[config.mk]
export PLATFORM = asap7
export DESIGN_NAME = pc_exc_unit
export DESIGN_NICKNAME = d
export VERILOG_FILES = /design/src/rtl/pc_exc_unit.sv
export SDC_FILE = /design/constraint.sdc
export NUM_CORES = 1
export LEC_CHECK = 0
export BUFFER_PORTS_ARGS = -buffer_cell BUFx2_ASAP7_75t_R
export CAP_MARGIN = 10
export CORE_MARGIN = 1.2
export CORE_UTILIZATION = 39
export CORNER = WC
export DETAILED_ROUTE_END_ITERATION = 16
export PLACE_DENSITY = 0.69
export RECOVER_POWER = 50
export SETUP_SLACK_MARGIN = 10.0
export SLEW_MARGIN = 20
export SYNTH_ARGS = -nofsm -noshare
export SYNTH_HDL_FRONTEND = slang
export SYNTH_SLANG_ARGS = --single-unit
[constraint.sdc]
# times in ps, capacitances in fF
create_clock -name clk -period 430 [get_ports clk]
set_input_delay 43 -clock clk [delete_from_list [all_inputs] [get_ports clk]]
set_output_delay 43 -clock clk [all_outputs]
set_load 0.5 [all_outputs]
[src/rtl/pc_exc_unit.sv]
// pc_exc_unit: architectural PC and EPC registers with an exception-service FSM.
// Latency: a normal PC load shows one cycle after the edge; a handler PC shows at edge T+2+MEM_LAT.
// Backpressure: exc_busy stalls the control unit, and PC/exception inputs are ignored while it is high.
//
// Ports:
//   clk, reset            : rising-edge clock, synchronous active-high reset
//   pc_in                 : next-PC value from the PC-select mux
//   pc_write              : unconditional PC load
//   pc_write_cond         : branch load, taken when alu_zero ^ branch_ne
//   alu_zero, branch_ne   : branch condition inputs
//   exc_opcode/ovf/div0   : exception events, priority opcode > ovf > div0
//   mem_byte_in           : vector-table byte returned by memory
//   pc_out, epc_out       : current PC, and the saved PC fed back to the mux
//   exc_mem_addr          : vector address for the memory address mux
//   exc_mem_rd            : memory read request (REQ and WAIT states)
//   exc_busy              : exception sequence in progress
//   exc_cause             : latched cause code (1/2/3)
//
// Optional feature (macro PC_EXC_CAUSE_REG_EN): when it is defined, a cause
// register drives exc_cause. When it is undefined, exc_cause is tied to 0.
module pc_exc_unit #(
  parameter int               WIDTH      = 32,
  parameter logic [WIDTH-1:0] RESET_PC   = '0,
  parameter int               MEM_LAT    = 2,
  parameter int               VEC_OPCODE = 253,
  parameter int               VEC_OVF    = 254,
  parameter int               VEC_DIV0   = 255
) (
  input  logic             clk,
  input  logic             reset,
  input  logic [WIDTH-1:0] pc_in,
  input  logic             pc_write,
  input  logic             pc_write_cond,
  input  logic             alu_zero,
  input  logic             branch_ne,
  input  logic             exc_opcode,
  input  logic             exc_ovf,
  input  logic             exc_div0,
  input  logic [7:0]       mem_byte_in,
  output logic [WIDTH-1:0] pc_out,
  output logic [WIDTH-1:0] epc_out,
  output logic [WIDTH-1:0] exc_mem_addr,
  output logic             exc_mem_rd,
  output logic             exc_busy,
  output logic [1:0]       exc_cause
);

  localparam logic [1:0] S_IDLE = 2'd0;
  localparam logic [1:0] S_REQ  = 2'd1;
  localparam logic [1:0] S_WAIT = 2'd2;
  localparam logic [1:0] S_LOAD = 2'd3;

  // The counter only needs to hold MEM_LAT. Keep at least one bit so the
  // zero-latency build still has a legal vector.
  localparam int CW = (MEM_LAT > 1) ? $clog2(MEM_LAT + 1) : 1;

  logic [1:0]       state;
  logic [CW-1:0]    cnt;
  logic [WIDTH-1:0] pc_q;
  logic [WIDTH-1:0] epc_q;
  logic [WIDTH-1:0] vec_q;
  logic [WIDTH-1:0] vec_sel;
  logic             exc_any;
  logic             branch_take;

  assign exc_any     = exc_opcode | exc_ovf | exc_div0;
  assign branch_take = pc_write_cond & (alu_zero ^ branch_ne);

  always_comb begin
    vec_sel = WIDTH'(VEC_DIV0);
    if (exc_opcode)   vec_sel = WIDTH'(VEC_OPCODE);
    else if (exc_ovf) vec_sel = WIDTH'(VEC_OVF);
  end

  always_ff @(posedge clk) begin
    if (reset) begin
      state <= S_IDLE;
      cnt   <= '0;
      pc_q  <= RESET_PC;
      epc_q <= '0;
      vec_q <= '0;
    end else begin
      case (state)
        S_IDLE: begin
          // An exception takes precedence over any PC write in the same cycle.
          if (exc_any) begin
            epc_q <= pc_q - WIDTH'(4);
            vec_q <= vec_sel;
            state <= S_REQ;
          end else if (pc_write || branch_take) begin
            pc_q <= pc_in;
          end
        end
        S_REQ: begin
          if (MEM_LAT > 0) begin
            cnt   <= CW'(MEM_LAT);
            state <= S_WAIT;
          end else begin
            state <= S_LOAD;
          end
        end
        S_WAIT: begin
          if (cnt == CW'(1)) state <= S_LOAD;
          else               cnt   <= cnt - CW'(1);
        end
        S_LOAD: begin
          pc_q  <= {{(WIDTH-8){1'b0}}, mem_byte_in};
          state <= S_IDLE;
        end
        default: state <= S_IDLE;
      endcase
    end
  end

  assign pc_out       = pc_q;
  assign epc_out      = epc_q;
  assign exc_mem_addr = vec_q;
  assign exc_busy     = (state != S_IDLE);
  assign exc_mem_rd   = (state == S_REQ) || (state == S_WAIT);

`ifdef PC_EXC_CAUSE_REG_EN
  logic [1:0] cause_q;
  logic [1:0] cause_sel;

  always_comb begin
    cause_sel = 2'd3;
    if (exc_opcode)   cause_sel = 2'd1;
    else if (exc_ovf) cause_sel = 2'd2;
  end

  always_ff @(posedge clk) begin
    if (reset)                          cause_q <= 2'd0;
    else if (state == S_IDLE && exc_any) cause_q <= cause_sel;
  end

  assign exc_cause = cause_q;
`else
  assign exc_cause = 2'b00;
`endif

endmodule

# Word-level counts from Yosys, hierarchy flattened
# Index checks and enable logic that the tools add are counted.
[word_totals] register_bits=100 latch_bits=0 ram_bits=0 romBits=0 input_bits=49 out_inout_bits=100 mem_count=0
[op_classes] addsub=2 mul=0 n_div=0 order_cmp=0 eq_ne=9 shift=0 muxes=10 bitwise=4 reduce_logical=10
[op_table] cell="two-way mux 32 bit" count=2
[op_table] cell="one-hot mux 32 bit (2 select lines)" count=1
[op_table] cell="subtractor 32 x 3 -> 32 bit (second input constant)" count=1
[op_table] cell="inequality test 2 bit (second input constant)" count=5
[op_table] cell="two-way mux 2 bit" count=4
[op_table] cell="one-hot mux 2 bit (4 select lines)" count=1
[op_table] cell="AND reduction 2 bit" count=3
[op_table] cell="nonzero test 2 bit" count=3
[op_table] cell="equality test 2 x 1 -> 1 bit (second input constant)" count=2
[op_table] cell="equality test 2 bit (second input constant)" count=2
[op_table] cell="one-hot mux 2 bit (2 select lines)" count=1
[op_table] cell="AND reduction 3 bit" count=1
[op_table] cell="zero test 2 bit" count=1
[op_table] cell="logical OR 1 bit" count=2
[op_table] cell="bitwise OR 1 bit" count=2
[op_table] cell="subtractor 2 x 1 -> 2 bit (second input constant)" count=1
[op_table] cell="bitwise AND 1 bit" count=1
[op_table] cell="two-way mux 1 bit" count=1
[op_table] cell="bitwise XOR 1 bit" count=1

# Longest topological paths before layout
# Gate-level depths: netlist of run 1.
[depth] word_depth=6 depth_mapped=7 ltp_nobuf=4

# Worst setup path after synthesis of run 1
# OpenSTA, ideal clock, no wires.
[synth_timing] path_type="flip-flop to flip-flop" startpoint="register pc_q[2] (netlist: pc_out[2])" endpoint="register epc_q[13] (netlist: epc_out[13])" arrival_time_ps=382.5 required_ps=421.5 slack_ps=39.0 path_stages_with_launch=7 n_path_buf=2 synth_period_minus_slack_ps=391.0 cell_sequence="DFFHQNx1 AND4x2 BUFx4f AND4x1 XNOR2x2 OA211x2 BUFx2"
[synth_via] elab_chain_len=1
[synth_rtl] item="start, declared" line="59" source="logic [WIDTH-1:0] pc_q;"
[synth_rtl] item="start signal, assigned" line="91" source="pc_q <= pc_in;"
[synth_rtl] item="start signal, assigned" line="107" source="pc_q <= {{(WIDTH-8){1'b0}}, mem_byte_in};"
[synth_rtl] item="subtractor 32 x 3 -> 32 bit" line="87" source="epc_q <= pc_q - WIDTH'(4);"
[synth_rtl] item="end signal, assigned" line="87"
[synth_rtl] item="end, declared" line="60" source="logic [WIDTH-1:0] epc_q;"
# Every way passes these cells.
# A chain may end at the register's enable or synchronous reset.

# Worst setup path after layout of run 1
[layout_timing] startpoint="register state[0]" endpoint="register pc_q[14] (netlist: pc_out[14])"
[layout_via] elab_chain_len=3 word_cells_on_any_way=7
[layout_rtl] item="start, declared" line="57" source="logic [1:0] state;"
[layout_rtl] item="start signal, assigned" line="77" source="state <= S_IDLE;"
[layout_rtl] item="start signal, assigned" line="89" source="state <= S_REQ;"
[layout_rtl] item="start signal, assigned" line="97" source="state <= S_WAIT;"
[layout_rtl] item="equality test 2 bit / zero test 2 bit (equally long branches)" line="83" source="case (state)"
[layout_rtl] item="nonzero test 2 bit (no line) / inequality test 2 bit (equally long branches)"
[layout_rtl] item="AND reduction 3 bit (no line)"
# Several ways; a longest one is shown, not always the timed one.

==> results.cfg, run 1 <==
[clock_tree]
cts-root-buf = BUFx4
clock_path_buffers = 2
tritoncts = done
clkTransAtPathRegs_ps = 34
clock_latency_ps = 92
cts.sinks = 71
cts_made_buffers = 9
cts_htree_levels = 3

[placement]
dp_cells = 728
dp_slack_ps = 37.9
place_congestion = 0.568
hpwl_mm = 1.22
io_buffers = 122

[worst_setup_path]
rr_worst_depth = 6
worstPathCellList = AND2x2 -> BUFx6f -> NAND2x2 -> BUFx6f -> AND4x1 -> OA21x2
worst_path_max_delay_cell = DFFHQNx1
start_kind = flop
crit_type = flop to flop
cp.depth = 6
crit_family = simple AND/OR/NAND/NOR gates
worstPathArrival_ps = 471
crit_path_frequent_cell = BUFx6f
cp_max_fo = 37
cp_num_buf_inv = 2
setup.worst_path.end_class = flop
slowest_delay_ps = 106
worstPathRequired_ps = 503

[global_routing]
grt_pass1_wl_mm = 2.41
grt_pass1_vias = 4737
grt_max_degree = 46
grt_overflow = 0
grt_usage_pct = 7.71

[min_path]
min_path_cells = 3
hold_class = input port to flop

[floorplanning]
pin_count = 149
initial_utilization_pct = 40.1
die_h_um = 15.4
core-area_sq_um = 164
die_w_um = 15.4
fp.dieArea_sq_um = 237
rows = 47

[synth]
ys_ff_latch = 71
synth_top_cells_by_area = DFFHQNx1 31%, AND4x1 9.3%, BUFx2 8.8%
ys_warn_count = 1
synth_most_common_cell = BUFx2
yosysTopAreaCellShare_pct = 31.4
synth_area_sq_um = 66.0
synth.yosys.seq_area_share_pct = 31.4
synth_flop_cell = DFFHQNx1
synthCells = 556
synthArstFlopShare_pct = 0
synth_largest_area_cell = DFFHQNx1
ys_types = 37
syn_avg_cell_area_sq_um = 0.119
synth_common_cells = 80 x BUFx2, 76 x INVx1, 71 x DFFHQNx1

[cells_and_area]
fin_util_pct = 46.6
syn2layout_area_growth_pct = 16.2
fillerInstances = 867
drive_gt1_share_pct = 42.4
final_cells = 768
num_antenna_cells = 0
nets = 718

[sta]
worst_slack_ps = 32.0
fin_skew_ps = 6.04
finalHoldViolations = 0
finalSetupViolations = 0
worst_pin_slew_ps = 199
slew_headroom_pct = 37.8
min_period_ps = 398
fin_crit_sh_pct = 92.6
drv_slew = 0
rsz0062_at_grt = no
max_freq_mhz = 2510
tns_ps = 0

[route]
avgRoutedWirePerCell_um = 2.02
firstDrtPassIters = 4
drc = 0
via_per_inst = 6.74
drtIter0Drc = 139
num_vias = 5180
ant_nets = 0
wirelength_mm = 1.55

[run]
drv_cap = 0

[power]
power_leakage_nw = 948
ir_drop_mv = 2.09
power_density_nw_per_um2 = 8790

[outcome]
status = completed
==> state kept, by name, indices dropped and copies added (netlist names) <==
name	cells
epc_out	32
pc_out	32
exc_mem_addr	3
cnt	2
state	2
==> metal layers <==
metal / track usage [%] / up-vias / wire length (um)
M1: - / 2069 / -
M4: 2.89 / 89 / 123
M2: 17.6 / 2720 / 641
M6: 0 / 0 / 0
M7: 0 / - / 0
M5: 2.77 / 0 / 82
M3: 14.4 / 302 / 707
==> final timing paths <==
path	startpoint	to	slack [ps]
hold reg to reg	pc_out[0]	pc_out[0]	89
hold / removal	pc_in[9]	pc_out[9]	7
setup reg to reg	state[0]	pc_out[14]	32
setup / recovery	state[0]	pc_out[14]	32
==> power by group <==
group	switching [mW]	internal (mW)	leakage (nW)
registers	0.0231	0.210	192
logic	0.164	0.168	725
clock network	0.0560	0.0528	30.8
==> final cells by class <==
cell class	instances	area, sq um	share of cell area, %
multi-input cells	306	33.6	43.7
flip-flops and latches	71	20.7	27.0
repair buffers	179	13.4	17.5
inverters	76	3.34	4.35
well taps	94	2.74	3.57
clock buffers	13	1.52	1.98
tie cells	26	1.14	1.48
clock inverters	3	0.277	0.361
==> cells by family after synthesis <==
logic type / count (synthesis) / share of synthesized area (%)
xor gates and xnor gates: 11 / 2.67
and+or+nand+nor: 177 / 26.7
DFF: 71 / 31.4
buffers and inverters: 178 / 17.7
other: 1 / 0.0663
AOI/OAI and AO/OA: 118 / 21.6
==> timing repair <==
action / 4_1_cts / 5_1_grt
hold buffers: 0 / 21
setup buffers: 0 / 3
endpoints found under the hold margin: 0 / 21
gates resized for setup: 0 / 1
endpoints found under the setup margin: 0 / 1
==> worst min-delay path: cells and delay by family <==
| kind | cells | cell delay [ps] |
|---|---|---|
| AO/OA/AOI/OAI | 1 | 35 |
| buffers and inverters | 1 | 23 |
| AND/OR/NAND/NOR | 1 | 21 |
==> stage by stage <==
stage | power, mW | hold slack, ps | area [sq um]
CTS | 0.671 | 0.965 | 74.9
finish | 0.674 | 7.35 | 76.7
floorplan | 0.521 | 79.0 | 67.1
detailed placement | 0.567 | 88.2 | 73.1
global route | 0.699 | 0.330 | 76.7
global placement | 0.564 | 86.5 | 73.1
==> cells in the final DEF (no fill, tap or decap), types with 4 or more instances in the layout <==
cell type	synthesis	routed
AND5x1	8	8
AO21x1	17	17
OR3x1	15	15
AO32x1	5	5
NAND2x1	22	22
NAND3x1	5	5
BUFx2	80	173
AND2x2	14	15
XNOR2x2	9	9
AO22x1	4	4
AOI211x1	16	16
AOI21x1	25	25
AND4x1	60	60
OA211x2	16	16
OR2x2	9	9
OA21x2	29	29
BUFx4	0	9
NOR2x1	10	10
BUFx6f	5	5
DFFHQNx1	71	71
INVx1	76	75
TIELOx1	1	26
AND3x1	22	22
No activity file was read; power rests on OpenSTA's default activity.
==> inputs of run 2 (changes only) <==
- CORE_MARGIN: 1.2 -> not set
==> run 2 against run 1 <==
Cell area down 0.67%; die area decreased by 5.1%; sequential cell count did not move; maximum frequency down 3.6%; core utilization is 0.31 points lower; critical endpoint is now pc_out[9]; largest cell class unchanged; largest power group unchanged.
==> results.cfg, run 2 (synthesis gave the netlist of run 1 again) <==
[floorplanning]
die_h_um = 15.0
rows = 47
die_w_um = 15.0
initial_utilization_pct = 40.1
pin_count = 149
fp.dieArea_sq_um = 225
core-area_sq_um = 164

[clock_tree]
clock_path_buffers = 2
cts_made_buffers = 9
clock_latency_ps = 92
tritoncts = done
cts.sinks = 71
cts_htree_levels = 3
cts-root-buf = BUFx4
clkTransAtPathRegs_ps = 34

[cells_and_area]
fillerInstances = 873
drive_gt1_share_pct = 42.0
multi_input_area_sq_um = 33.6
layout_common_cells = 169 x BUFx2, 75 x INVx1, 71 x DFFHQNx1, 60 x AND4x1, 29 x OA21x2
nets = 714
seq_area_sq_um = 20.7
final_common_cell = BUFx2
num_antenna_cells = 0
finalInstanceArea_sq_um = 76.2
final_cells = 763
syn2layout_area_growth_pct = 15.4

[global_routing]
grt_max_degree = 40
grt_pass1_wl_mm = 2.37
grt_usage_pct = 8.11
grt_pass1_vias = 4811
grt_overflow = 0

[route]
firstDrtPassIters = 4
wirelength_mm = 1.54
ant_nets = 0
drc = 0
via_per_inst = 6.87
wl_m3_um = 696
wl_m4_um = 133
wl_m2_um = 614
avgRoutedWirePerCell_um = 2.02
num_vias = 5239
drtIter0Drc = 131

[placement]
dpl-instance-area_sq_um = 73.1
io_buffers = 122
dp_cells = 728
hpwl_mm = 1.20
place_congestion = 0.549

[sta]
finalSetupViolations = 0
tns_ps = 0
finalHoldViolations = 0
rsz0062_at_grt = yes
slew_headroom_pct = 38.1
fin_skew_ps = 5.94
drv_slew = 0
min_period_ps = 413
fin_crit_sh_pct = 96.1
worst_pin_slew_ps = 198
max_freq_mhz = 2420

[power]
power_density_nw_per_um2 = 8740
ir_drop_mv = 2.55
power_leakage_nw = 938

[outcome]
status = completed

[min_path]
min_path_cells = 3
hold_class = input port to flop

[worst_setup_path]
crit_type = flop to flop
worstPathRequired_ps = 503
start_kind = flop
worstPathArrival_ps = 486
cp_max_fo = 25
rr_worst_depth = 6
setup.worst_path.end_class = flop

[run]
drv_cap = 0
## run 2: changes by cell type in the layout (fill, tap and decap cells not counted), sizes merged
cell and delta:
BUF -4, INV -1
## run 2: layout make-up
type / instances / area share, %
repair buffers: 175 / 17.1
well taps: 94 / 3.60
clock inverters: 2 / 0.191
tie cells: 26 / 1.49
clock buffers: 13 / 1.93
inverters: 76 / 4.38
multi-input cells: 306 / 44.1
flip-flops and latches: 71 / 27.2
## run 2: path summary, 6_finish.rpt
path,start,end,slack [ps]
min,pc_in[11],pc_out[11],5
max,state[0],pc_out[9],17
min reg2reg,pc_out[0],pc_out[0],87
max reg2reg,state[0],pc_out[9],17
## run 2: report_power, final
group | switching (mW) | internal [mW] | total [mW]
logic | 0.164 | 0.166 | 0.330
registers | 0.0233 | 0.210 | 0.233
clock network | 0.0540 | 0.0484 | 0.102
## run 2: timing repair
| action | CTS | global route |
|---|---|---|
| pin swaps | 0 | 0 |
| endpoints found under the hold margin | 0 | 19 |
| hold buffers | 0 | 19 |
| resized for setup | 1 | 2 |
| setup buffers | 1 | 0 |
| setup endpoints to repair | 1 | 24 |
## run 2: worst max-delay path, stage by stage (launching register included)
cell and delay, ps:
DFFHQNx1 107, BUFx2 47, AND3x1 35, AO221x2 50, BUFx4f 58, AND4x1 57, OA21x2 34
## run 2: through the flow
stage                     total power, mW  setup WS, ps  util (%)  hold slack (ps)
after floorplan                     0.521          39.0         -             79.0
after global placement              0.563          33.0      44.5             87.6
after detailed placement            0.567          20.5      44.5             86.5
after CTS                           0.665          11.7      45.5             1.21
after global routing                0.690          8.67      46.3            0.725
final                               0.666          17.0      46.3             5.16
## run 2: routing by layer
metal	up-vias	part of all wire, %	track usage, %
M7	-	0	0
M6	0	0	0
M5	0	6.2	3.85
M4	105	8.6	2.40
M3	390	45	15.2
M2	2684	40	18.4
M1	2060	-	-
==> inputs of run 3 (changes only) <==
- BUFFER_PORTS_ARGS: -buffer_cell BUFx2_ASAP7_75t_R -> not set
- DONT_BUFFER_PORTS: not set -> 1
- PLACE_DENSITY: 0.69 -> 0.61
==> run 3 against run 2 <==
Combinational power is 7.9% lower; maximum frequency is 2.5% higher; cell area is 5.7% lower; first-iteration DRC count is 15% lower; clock skew is 0.86 ps higher; routed wire length is 2.9% higher; clock-buffer cell count stayed put; core utilization is 2.6 points lower; die area stayed put.
==> results.cfg, run 3 (synthesis gave the netlist of run 1 again) <==
[outcome]
status = completed

[clock_tree]
cts_htree_levels = 3
cts-root-buf = BUFx4
post_cts_resized = 0
cts_made_buffers = 9
clock_latency_ps = 95
clkTransAtPathRegs_ps = 37
cts.sinks = 71
clock_path_buffers = 2
tritoncts = done

[sta]
fin_hold_ws_ps = 3.70
drv_slew = 0
slew_headroom_pct = 45.8
fin_crit_sh_pct = 93.7
finalSetupViolations = 0
rsz0062_at_grt = no
finalHoldViolations = 0
worst_pin_slew_ps = 173
max_freq_mhz = 2480
tns_ps = 0
min_period_ps = 403
fin_skew_ps = 6.80

[worst_setup_path]
start_kind = flop
crit_type = flop to flop
worstPathRequired_ps = 504
worstPathCellList = AND4x1 -> AND4x1 -> AND5x1 -> OR3x1
slowest_delay_ps = 129
r2r_setup_slack_ps = 27
worstPathArrival_ps = 477
crit_path_frequent_cell = AND4x1
setup.worst_path.end_class = flop
cp_max_fo = 8
worst_path_max_delay_cell = DFFHQNx1

[placement]
place_congestion = 0.560
hpwl_mm = 1.19
io_buffers = 0

[cells_and_area]
layout_common_cells = 94 x BUFx2, 75 x INVx1, 71 x DFFHQNx1, 60 x AND4x1, 29 x OA21x2
fillerInstances = 862
drive_gt1_share_pct = 35.0
num_antenna_cells = 0
multi_input_area_sq_um = 33.6
syn2layout_area_growth_pct = 8.88
final_common_cell = BUFx2
nets = 641
seq_area_sq_um = 20.7

[route]
wl_m2_um = 611
avgRoutedWirePerCell_um = 2.30
drtIter0Drc = 112
drc = 0
wirelength_mm = 1.59
num_vias = 4934
ant_nets = 0
firstDrtPassIters = 4
wl_m3_um = 726
via_per_inst = 7.14
wl_m4_um = 154

[min_path]
hold_class = input port to flop

[floorplanning]
fp.dieArea_sq_um = 225
die_w_um = 15.0
core-area_sq_um = 164
initial_utilization_pct = 40.1
die_h_um = 15.0
rows = 47
pin_count = 149

[global_routing]
grt_max_degree = 36
grt_usage_pct = 8.25
grt_pass1_vias = 4447
grt_overflow = 0
grt_pass1_wl_mm = 2.35

[power]
ir_drop_mv = 3.01
power_leakage_nw = 845
power_density_nw_per_um2 = 9470

[run]
drv_cap = 0
==> run 3: path summary, 6_finish.rpt <==
path,cells after the start,start,endpoint
setup / recovery,4,pc_out[16],epc_out[26]
hold / removal,3,mem_byte_in[7],pc_out[7]
setup reg to reg,4,pc_out[16],epc_out[26]
hold reg to reg,1,pc_out[1],pc_out[1]
==> run 3: layer usage <==
metal	global-route usage [%]	vias up	part of all wire, %
M1	-	1915	-
M2	18.6	2565	39
M3	15.2	353	46
M4	2.97	101	9.7
M5	3.73	0	5.9
M6	0	0	0
M7	0	-	0
==> run 3: timing repair <==
action	CTS	global route
setup buffers	0	2
hold buffers	52	11
endpoints found under the hold margin	46	11
endpoints found under the setup margin	0	5
==> run 3: final cells by class <==
type                    count  share of cell area (%)
multi-input cells         306                    46.7
well taps                  94                    3.81
clock inverters             3                   0.406
clock buffers              13                    3.06
flip-flops and latches     71                    28.8
tie cells                  26                    1.58
repair buffers            102                    11.0
inverters                  76                    4.65
==> run 3: metrics by stage <==
step	setup slack, ps	std cells	utilization (%)	instance area, sq um	total power [mW]
CTS	16.0	678	43.2	71.0	0.681
floorplan	39.0	581	-	67.1	0.521
finish	27.0	691	43.7	71.9	0.681
global placement	38.8	610	39.3	64.7	0.529
global route	17.0	691	43.7	71.9	0.704
detailed placement	32.1	610	39.3	64.7	0.532
==> run 3: worst max-delay path: cells and delay by family (launching register included) <==
family | cells | cell delay [ps]
simple gates | 4 | 251
flops | 1 | 129
==> run 3: power breakdown <==
part | total [mW] | internal [mW] | switching (mW)
sequential | 0.233 | 0.209 | 0.0230
clock | 0.144 | 0.0844 | 0.0597
combinational | 0.304 | 0.145 | 0.158
total | 0.681 | 0.439 | 0.241
